[config.mk]
export PLATFORM = ihp-sg13g2
export DESIGN_NAME = serial_subtractor
export DESIGN_NICKNAME = d
export VERILOG_FILES = /design/src/rtl/serial_subtractor.sv
export SDC_FILE = /design/constraint.sdc
export NUM_CORES = 1
export LEC_CHECK = 0
export CORE_MARGIN = 20
export CORE_UTILIZATION = 25
export CTS_CLUSTER_SIZE = 8
export DETAILED_ROUTE_END_ITERATION = 8
export DONT_BUFFER_PORTS = 1
export GPL_ROUTABILITY_DRIVEN = 0
export SETUP_SLACK_MARGIN = 0.1
export SLEW_MARGIN = 0
export SYNTH_ARGS = -nofsm -noshare
export SYNTH_HDL_FRONTEND = slang
export SYNTH_SLANG_ARGS = --single-unit
[constraint.sdc]
create_clock -name clk -period 2.1 [get_ports clk]
set_input_delay 0.42 -clock clk [delete_from_list [all_inputs] [get_ports clk]]
set_output_delay 0.42 -clock clk [all_outputs]
set_load 0.005 [all_outputs]
[src/rtl/serial_subtractor.sv]
// serial_subtractor: bit-serial A - B, one full-subtractor bit per clock, start/done handshake.
module serial_subtractor #(
  parameter int WIDTH = 4
) (
  input  logic             clk,
  input  logic             reset,
  input  logic             start,
  input  logic [WIDTH-1:0] A,
  input  logic [WIDTH-1:0] B,
  output logic [WIDTH-1:0] Y,
  output logic             borrowout,
  output logic             busy,
  output logic             done
);
  localparam int CW = $clog2(WIDTH);
  localparam logic [CW-1:0] LAST = CW'(WIDTH - 1);

  typedef enum logic [1:0] {IDLE, RUN, DONE} state_t;

  state_t           state, state_next;
  logic [WIDTH-1:0] a_sh, b_sh, r_sh, r_next;
  logic [CW-1:0]    cnt;
  logic             br, d, br_next, last;

  always_comb begin
    d          = a_sh[0] ^ b_sh[0] ^ br;
    br_next    = (~a_sh[0] & b_sh[0]) | (~(a_sh[0] ^ b_sh[0]) & br);
    r_next     = {d, r_sh[WIDTH-1:1]};
    last       = cnt == LAST;
    state_next = state == IDLE ? (start ? RUN : IDLE) :
                 state == RUN  ? (last ? DONE : RUN) : IDLE;
  end

  always_ff @(posedge clk or posedge reset)
    if (reset) state <= IDLE;
    else       state <= state_next;

  // Y/borrowout only move on the final RUN edge so they hold the last result otherwise
  always_ff @(posedge clk or posedge reset) begin
    if (reset) begin
      a_sh      <= '0;
      b_sh      <= '0;
      r_sh      <= '0;
      cnt       <= '0;
      br        <= 1'b0;
      Y         <= '0;
      borrowout <= 1'b0;
    end else if (state == IDLE && start) begin
      a_sh <= A;
      b_sh <= B;
      br   <= 1'b0;
      cnt  <= '0;
    end else if (state == RUN) begin
      a_sh <= a_sh >> 1;
      b_sh <= b_sh >> 1;
      r_sh <= r_next;
      br   <= br_next;
      cnt  <= cnt + 1'b1;
      if (last) begin
        Y         <= r_next;
        borrowout <= br_next;
      end
    end
  end

  assign busy = state != IDLE;
  assign done = state == DONE;
endmodule

==> flow_summary.yaml, run 1 <==
status:
  run_status: "completed"
critical_path:
  critPathKind: "flip-flop to output port"
  cp-start-kind: "flip-flop"
  required_ns: 1.68
  cp_cell_sequence: "buf_1 -> inv_1 -> nand2_1"
  cp_max_fo: 8
  max_stage_delay_ns: 0.24
  arrival_ns: 0.80
  reg2reg_slack_ns: 1.01
  cp_slowest_cell: "dfrbpq_1"
  endpoint_kind: "output port"
global_route:
  grt_overflow: 0
  globalRouteTotalUtil: 0.0261
  grt_pass1_vias: 678
  grt_max_degree: 9
  antenna_found_initial: 0
  grt_pass1_wl_mm: 4.33
yosys:
  synthesis.nets: 100
  synth-main-ff-cell: "dfrbpq_1"
  synth_seq_cells: 21
  yosys-top-cells-area: "dfrbpq_1 (58%), mux2_1 (9.3%), o21ai_1 (8.2%)"
  synthDistinctLibCells: 17
  yosys.area.top_type_share: 0.585
  yosys-top-cells-count: "dfrbpq_1 (21), o21ai_1 (16), a22oi_1 (10)"
  ys_seq_area_frac: 0.585
  synthCells: 89
  yosys_warnings: 1
  netlist_area_um2: 1760
  synth_area_per_cell_um2: 19.8
  yosys.area.top_type: "dfrbpq_1"
  yosysMostFrequentCell: "dfrbpq_1"
clocking:
  cts-root-buf: "buf_4"
  clk_path_buf_depth: 2
  h-tree-depth: 2
  clk_pin_slew_ns: 0.04
  cts.repair.resized: 0
  cts_tree: "done"
  post-cts-setup-buffers: 0
  numCtsBuffers: 5
  ctsHoldBuffers: 0
  insertion_delay_ns: 0.19
  clock_sinks: 21
placed_design:
  dp_cells: 90
  dp_hpwl_mm: 2.11
  port_buffers: 0
layout:
  syn_to_final_growth_pct: 3.61
  fin_cells: 98
  drive_gt1_frac: 0.0612
  layout.nets: 108
  diodes: 0
  finalCoreUtilization: 0.275
timing:
  fin_crit_ns: 1.22
  drv_fanout: 0
  clock.fmax_mhz: 818
  worstMarginPinSlew_ns: 0.309
  period_share: 0.582
  rsz0062_at_grt: "false"
  slew_violations: 0
  finalSetupViolations: 0
  relSlewSlack: 0.877
  finClkSkew_ns: 0.00401
  finalSetupTns_ns: 0
  final_hold_viol_count: 0
drt:
  wl_per_cell_um: 27.8
  vias_per_cell: 6.43
  firstDrtPassIters: 3
  wirelength_mm: 2.72
  drt_iter0_markers: 33
  ant_nets: 0
  vias: 630
  drc: 0
floorplan:
  die_area_um2: 15400
  num_rows: 21
  nWellTaps: 0
  core-area_um2: 6630
  initial_core_util: 0.265
  ioPinCount: 18
  die_y_um: 124
  die_w_um: 124
power:
  p_leak_nw: 303
  ir_worst_vdd_mv: 5.54
  power_mw: 1.38
  p_per_area_nw_per_um2: 754
min_path:
  hold_path.class: "flip-flop to flip-flop"
flow_run:
  max_cap_violations: 0
[sequential cells by signal (all words and copies together), names as in the netlist]
| signal | cells |
|---|---|
| br | 1 |
| state | 2 |
| Y | 4 |
| b_sh | 4 |
| a_sh | 4 |
| borrowout | 1 |
| cnt | 2 |
| r_sh | 3 |
[kinds of logic (layout without fill, tap and decap cells)]
| kind of cell | after synthesis | count (layout) | share of synthesized area |
|---|---|---|---|
| DFF | 21 | 21 | 0.585 |
| xor gates and xnor gates | 2 | 2 | 0.0165 |
| muxes | 9 | 9 | 0.0928 |
| buffers and inverters | 9 | 18 | 0.0505 |
| AOI/OAI and AO/OA | 28 | 28 | 0.154 |
| and+or+nand+nor | 20 | 20 | 0.101 |
[report_power, final]
group          internal [mW]  switching, mW
clock network         0.0919         0.0905
logic                  0.168          0.146
registers              0.787         0.0920
total                   1.05          0.328
[stage by stage]
stage | hold WS [ns] | worst slack, ns | instance area, um^2
finish | 0.300 | 0.877 | 1820
global route | 0.316 | 0.814 | 1820
CTS | 0.299 | 0.872 | 1820
detailed placement | 0.285 | 1.03 | 1730
global placement | 0.281 | 1.06 | 1730
floorplan | 0.270 | 1.12 | 1760
[critical path: cells and delay by family, from the launching register on]
| family | cells | cell delay (ns) |
|---|---|---|
| buf+inv | 2 | 0.29 |
| flops | 1 | 0.24 |
| simple gates | 1 | 0.08 |
[metal layers]
metal / global-route usage / vias up / routed length (um)
Metal1: - / 348 / -
Metal2: 0.0523 / 276 / 1190
Metal3: 0.0519 / 6 / 1520
Metal4: 0 / 0 / 17
Metal5: 0 / - / 0
[worst paths after layout]
kind	start	endpoint	cells past startpoint
max	state[0]	busy	3
max in group asynchronous	reset	r_sh[2]	2
min	b_sh[2]	b_sh[2]	2
min reg2reg	b_sh[2]	b_sh[2]	2
min in group asynchronous	reset	Y[2]	1
max reg2reg	state[1]	Y[1]	4
[final cells by class]
class	count	area, um^2
Timing Repair Buffer	5	36.3
Sequential cell	21	1030
Inverter	5	27.2
Clock buffer	5	72.6
Clock inverter	3	16.3
Fill cell	465	4810
Multi-Input combinational cell	59	642
[placed cells by master (no fill, tap or decap)]
cell type and instances:
nor2b_2 1, mux2_1 9, buf_4 5, nor2b_1 6, a22oi_1 10, xnor2_1 2, nand3_1 3, nand2_1 3
inv_1 8, and2_1 1, buf_1 5, nand2b_1 2, o21ai_1 16, nor2_1 3, dfrbpq_1 21, and3_1 1
a21oi_1 2
(Power assumes the default switching activity.)
==> run 2, diff against run 1 <==
==> constraint.sdc (replaced) <==
create_clock -name clk -period 1.1 [get_ports clk]
set_input_delay 0.22 -clock clk [delete_from_list [all_inputs] [get_ports clk]]
set_output_delay 0.22 -clock clk [all_outputs]
set_load 0.005 [all_outputs]
==> flow_summary.yaml, run 2 (synthesized netlist as in run 1, its figures left out) <==
clocking:
  clock_sinks: 21
  cts-root-buf: "buf_4"
  clk_path_buf_depth: 2
  insertion_delay_ns: 0.19
  cts_tree: "done"
  clk_pin_slew_ns: 0.04
  post-cts-setup-buffers: 0
  numCtsBuffers: 5
  h-tree-depth: 2
timing:
  setup_ws_ns: 0.183
  finClkSkew_ns: 0.00454
  clock.fmax_mhz: 1090
  rsz0062_at_grt: "false"
  drv_fanout: 0
  final_hold_viol_count: 0
  period_share: 0.833
  finalSetupTns_ns: 0
  fin_crit_ns: 0.917
  relSlewSlack: 0.879
  worstMarginPinSlew_ns: 0.304
  finalSetupViolations: 0
  slew_violations: 0
global_route:
  grt_max_degree: 9
  grt_overflow: 0
  grt_use_metal2: 0.0559
  globalRouteTotalUtil: 0.0272
  use_metal3: 0.0528
  antenna_found_initial: 0
  grt_pass1_vias: 699
  grt_util_metal4: 0
  grt_busiest_layer: "Metal2"
  grt_pass1_wl_mm: 4.54
drt:
  vias_per_cell: 6.55
  vias: 655
  wl_per_cell_um: 27.9
  wirelength_mm: 2.79
  firstDrtPassIters: 2
  wl_metal4_um: 5
  ant_nets: 0
  metal3_length_mm: 1.56
  drc: 0
  drt-metal2-wl_mm: 1.22
  drt_iter0_markers: 10
power:
  p_per_area_nw_per_um2: 1440
  ir_worst_vdd_mv: 13.6
  p_leak_nw: 304
critical_path:
  endpoint_kind: "output port"
  arrival_ns: 0.70
  cp-start-kind: "flip-flop"
  reg2reg_slack_ns: 0.21
  cp_max_fo: 8
  reg2reg_depth: 3
  timing.rr.start: "state[0]"
  r2r_end: "Y[3]"
  required_ns: 0.88
  critPathKind: "flip-flop to output port"
layout:
  reg_top3: "Y x4, a_sh x4, b_sh x4"
  seqCellArea_um2: 1030
  layout.nets: 110
  layout_common_cells: "dfrbpq_1 (20), o21ai_1 (16), a22oi_1 (10)"
  diodes: 0
  layout_commonest_cell: "dfrbpq_1"
  finalCoreUtilization: 0.278
  multi_input_area_um2: 642
  fillCellCount: 457
  drive_gt1_frac: 0.0800
  syn_to_final_growth_pct: 4.64
min_path:
  hold-path-endpoint: "b_sh[3]"
  hold_path.class: "input pin to flip-flop"
  holdCritStartpoint: "B[3]"
  min_path_cells: 2
floorplan:
  die_area_um2: 15400
  core-area_um2: 6630
  num_rows: 21
  die_y_um: 124
  nWellTaps: 0
  die_w_um: 124
  initial_core_util: 0.265
  ioPinCount: 18
status:
  run_status: "completed"
placed_design:
  port_buffers: 0
  dp_hpwl_mm: 2.13
  pre_cts_slack_ns: 0.179
flow_run:
  max_cap_violations: 0
[run 2: layout make-up]
class / instances / share of cell area
multi-input cells: 59 / 0.349
flip-flops and latches: 21 / 0.560
inverters: 5 / 0.0148
repair buffers: 7 / 0.0286
clock inverters: 3 / 0.00887
clock buffers: 5 / 0.0394
[run 2: critical path: stages (launching register included)]
cell and delay (ns):
dfrbpq_2 0.22, buf_2 0.11, inv_1 0.07, nand2_1 0.10
[run 2: per-stage QoR]
step | hold WS [ns] | instances | cell area (um^2) | power [mW]
2_1_floorplan | 0.270 | 89 | 1760 | 2.20
3_3_place_gp | 0.283 | 92 | 1750 | 2.29
3_5_place_dp | 0.293 | 92 | 1750 | 2.32
4_1_cts | 0.125 | 100 | 1840 | 2.67
5_1_grt | 0.119 | 100 | 1840 | 2.81
6_report | 0.129 | 100 | 1840 | 2.65
[run 2: worst max-delay path by stage]
stage / start / to / slack, ns / cells after the start
6_report: state[0] / busy / 0.18 / 3
5_1_grt: state[0] / busy / 0.10 / 3
4_1_cts: state[0] / busy / 0.12 / 3
3_5_place_dp: state[0] / Y[3] / 0.18 / 3
3_3_place_gp: state[0] / Y[3] / 0.20 / 3
2_1_floorplan: state[1] / Y[3] / 0.22 / 5
[run 2: where the power goes]
part	switching, mW	internal, mW	total, mW
sequential	0.184	1.51	1.69
combinational	0.283	0.331	0.615
clock	0.170	0.175	0.346
total	0.638	2.01	2.65
[run 2: routing by layer]
layer / part of all wire / up-vias
Metal4: 0.0018 / 0
Metal2: 0.44 / 300
Metal5: 0 / -
Metal3: 0.56 / 4
Metal1: - / 351
[run 2: repair_timing]
action                     CTS  global route
setup endpoints to repair    1             2
gates resized for setup      1             1
hold buffers                 0             0
==> run 3, diff against run 2 <==
--- a/config.mk
+++ b/config.mk
@@ -5,6 +5,7 @@
 export SDC_FILE = /design/constraint.sdc
 export NUM_CORES = 1
 export LEC_CHECK = 0
+export ABC_AREA = 1
 export CORE_MARGIN = 20
 export CORE_UTILIZATION = 25
 export CTS_CLUSTER_SIZE = 8
==> constraint.sdc (replaced) <==
create_clock -name clk -period 0.95 [get_ports clk]
set_input_delay 0.19 -clock clk [delete_from_list [all_inputs] [get_ports clk]]
set_output_delay 0.19 -clock clk [all_outputs]
set_load 0.005 [all_outputs]
==> flow_summary.yaml, run 3 <==
placed_design:
  port_buffers: 0
  dp_hpwl_mm: 2.17
global_route:
  grt_use_metal2: 0.0757
  grt_max_degree: 9
  grt_pass1_vias: 712
  grt_pass1_wl_mm: 4.45
  use_metal3: 0.0417
  globalRouteTotalUtil: 0.0285
  grt_busiest_layer: "Metal2"
  grt_util_metal4: 0.000979
  grt_overflow: 0
  antenna_found_initial: 0
floorplan:
  die_area_um2: 14800
  core-area_um2: 6130
  nWellTaps: 0
  die_y_um: 122
  initial_core_util: 0.272
  ioPinCount: 18
  num_rows: 20
  die_w_um: 122
power:
  internal-power_mw: 2.27
  ir_worst_vdd_mv: 9.47
  p_per_area_nw_per_um2: 1680
  seqPwrFrac: 0.623
  power_mw: 3.10
  p_leak_nw: 271
  pwr-share-comb: 0.248
  p_clk_frac: 0.130
  p_sw_frac: 0.267
  switching_power_mw: 0.830
drt:
  wl_metal4_um: 37
  wl_per_cell_um: 23.5
  wirelength_mm: 2.77
  vias: 696
  vias_per_cell: 5.90
  drc: 0
  drt_iter0_markers: 33
  metal3_length_mm: 1.09
  firstDrtPassIters: 3
  ant_nets: 0
  drt-metal2-wl_mm: 1.65
critical_path:
  reg2reg_slack_ns: 0.13
  cp_slowest_cell: "dfrbpq_2"
  critPathKind: "flip-flop to flip-flop"
  reg2reg_depth: 5
  max_stage_delay_ns: 0.21
  worstSetupPathDepth: 5
  cp-start-kind: "flip-flop"
  r2r_end: "Y[2]"
  path_buf_inv: 2
  timing.rr.start: "state[0]"
  arrival_ns: 0.88
  crit_start: "state[0]"
  endpoint: "Y[2]"
  required_ns: 1.01
  cpLargestDelayFamily: "simple AND/OR/NAND/NOR gates"
  endpoint_kind: "flip-flop"
  cp_max_fo: 8
  cp_cell_sequence: "inv_2 -> nor2_2 -> nand3_1 -> buf_4 -> o21ai_1"
yosys:
  synth-main-ff-cell: "dfrbpq_1"
  synthDistinctLibCells: 16
  synthesis.nets: 113
  yosys.area.top_type: "dfrbpq_1"
  yosysMostFrequentCell: "nand2_1"
  synthCells: 102
  ys_seq_area_frac: 0.616
  synth_seq_cells: 21
  synth_area_per_cell_um2: 16.4
  netlist_area_um2: 1670
  yosys_warnings: 1
  yosys-top-cells-count: "nand2_1 (34), dfrbpq_1 (21), inv_1 (15)"
  yosys.area.top_type_share: 0.616
  yosys-top-cells-area: "dfrbpq_1 (62%), nand2_1 (15%), o21ai_1 (5.4%)"
layout:
  reg_top3: "Y x4, a_sh x4, b_sh x4"
  finalCoreUtilization: 0.302
  diodes: 0
  syn_to_final_growth_pct: 10.7
  layout.nets: 128
  drive_gt1_frac: 0.169
  layout_common_cells: "nand2_1 (32), dfrbpq_1 (20), inv_1 (17)"
  layout_commonest_cell: "nand2_1"
timing:
  final_hold_viol_count: 0
  relSlewSlack: 0.921
  slew_violations: 0
  finClkSkew_ns: 0.00405
  drv_fanout: 0
  worstMarginPinSlew_ns: 0.198
  fin_crit_ns: 0.820
  period_share: 0.863
  finalSetupTns_ns: 0
  finalSetupViolations: 0
  rsz0062_at_grt: "true"
  clock.fmax_mhz: 1220
clocking:
  clock_sinks: 21
  h-tree-depth: 2
  clk_path_buf_depth: 2
  insertion_delay_ns: 0.19
  clk_pin_slew_ns: 0.04
  numCtsBuffers: 5
  cts_tree: "done"
  cts-root-buf: "buf_4"
flow_run:
  max_cap_violations: 0
status:
  run_status: "completed"
min_path:
  hold_path.class: "input pin to flip-flop"
==> run 3: cell types whose count changed after synthesis, sizes merged, moves of 2 or more <==
cell and delta:
a22oi -5, buf -2, inv +11, mux2 -9, nand2 +32, nor2b -7
nor3 +2, o21ai -6, xnor2 -2
==> run 3: worst min path at each step <==
stage	startpoint	end	slack, ns	cells past startpoint
floorplan	r_sh[2]	r_sh[1]	0.27	2
global placement	r_sh[2]	r_sh[1]	0.28	2
detailed placement	r_sh[2]	r_sh[1]	0.28	2
CTS	B[3]	b_sh[3]	0.11	2
global route	B[3]	b_sh[3]	0.11	2
finish	B[3]	b_sh[3]	0.11	2
==> run 3: worst reg2reg max path: stages, from the launching register on <==
cell and delay, ns:
dfrbpq_2 0.21, inv_2 0.04, nor2_2 0.10, nand3_1 0.13
buf_4 0.13, o21ai_1 0.09
==> run 3: power groups by stage <==
| stage | clock [mW] | combinational [mW] | sequential [mW] |
|---|---|---|---|
| 4_1_cts | 0.412 | 0.745 | 1.94 |
| 6_report | 0.402 | 0.769 | 1.93 |
| 5_1_grt | 0.448 | 0.889 | 1.97 |
| 2_1_floorplan | 0 | 0.546 | 1.89 |
| 3_3_place_gp | 0 | 0.703 | 1.94 |
| 3_5_place_dp | 0 | 0.719 | 1.95 |
==> run 3: cells by family (layout without fill, tap and decap cells) <==
family,count (synthesis),after routing,share of synthesized area
and+or+nand+nor,45,45,0.214
buffers and inverters,18,34,0.0673
DFF,21,21,0.616
AOI/OAI and AO/OA,18,18,0.103
==> run 3: what timing repair did <==
item / 4_1_cts / 5_1_grt
hold endpoints to repair: 0 / 0
resized for setup: 1 / 7
setup buffers: 2 / 1
pin swaps: 2 / 5
hold buffers: 0 / 0
setup endpoints to repair: 5 / 15
==> run 3: layer usage <==
| metal | vias up | share of wire |
|---|---|---|
| Metal3 | 8 | 0.39 |
| Metal1 | 370 | - |
| Metal5 | - | 0 |
| Metal2 | 318 | 0.59 |
| Metal4 | 0 | 0.013 |
==> run 3: layout make-up <==
cell class	instances	area (um^2)
fill	425	4280
sequential	21	1030
multi-input combinational	63	537
timing repair buffer	10	99.8
inverter	16	94.3
clock buffer	5	72.6
clock inverter	3	16.3
==> run 3: metrics by stage <==
stage | worst slack, ns | area (um^2) | std cells | hold slack [ns]
2_1_floorplan | 0.200 | 1670 | 102 | 0.268
3_3_place_gp | 0.0936 | 1710 | 107 | 0.278
3_5_place_dp | 0.0653 | 1710 | 107 | 0.279
4_1_cts | 0.109 | 1820 | 117 | 0.112
5_1_grt | 0.0741 | 1850 | 118 | 0.114
6_report | 0.130 | 1850 | 118 | 0.114
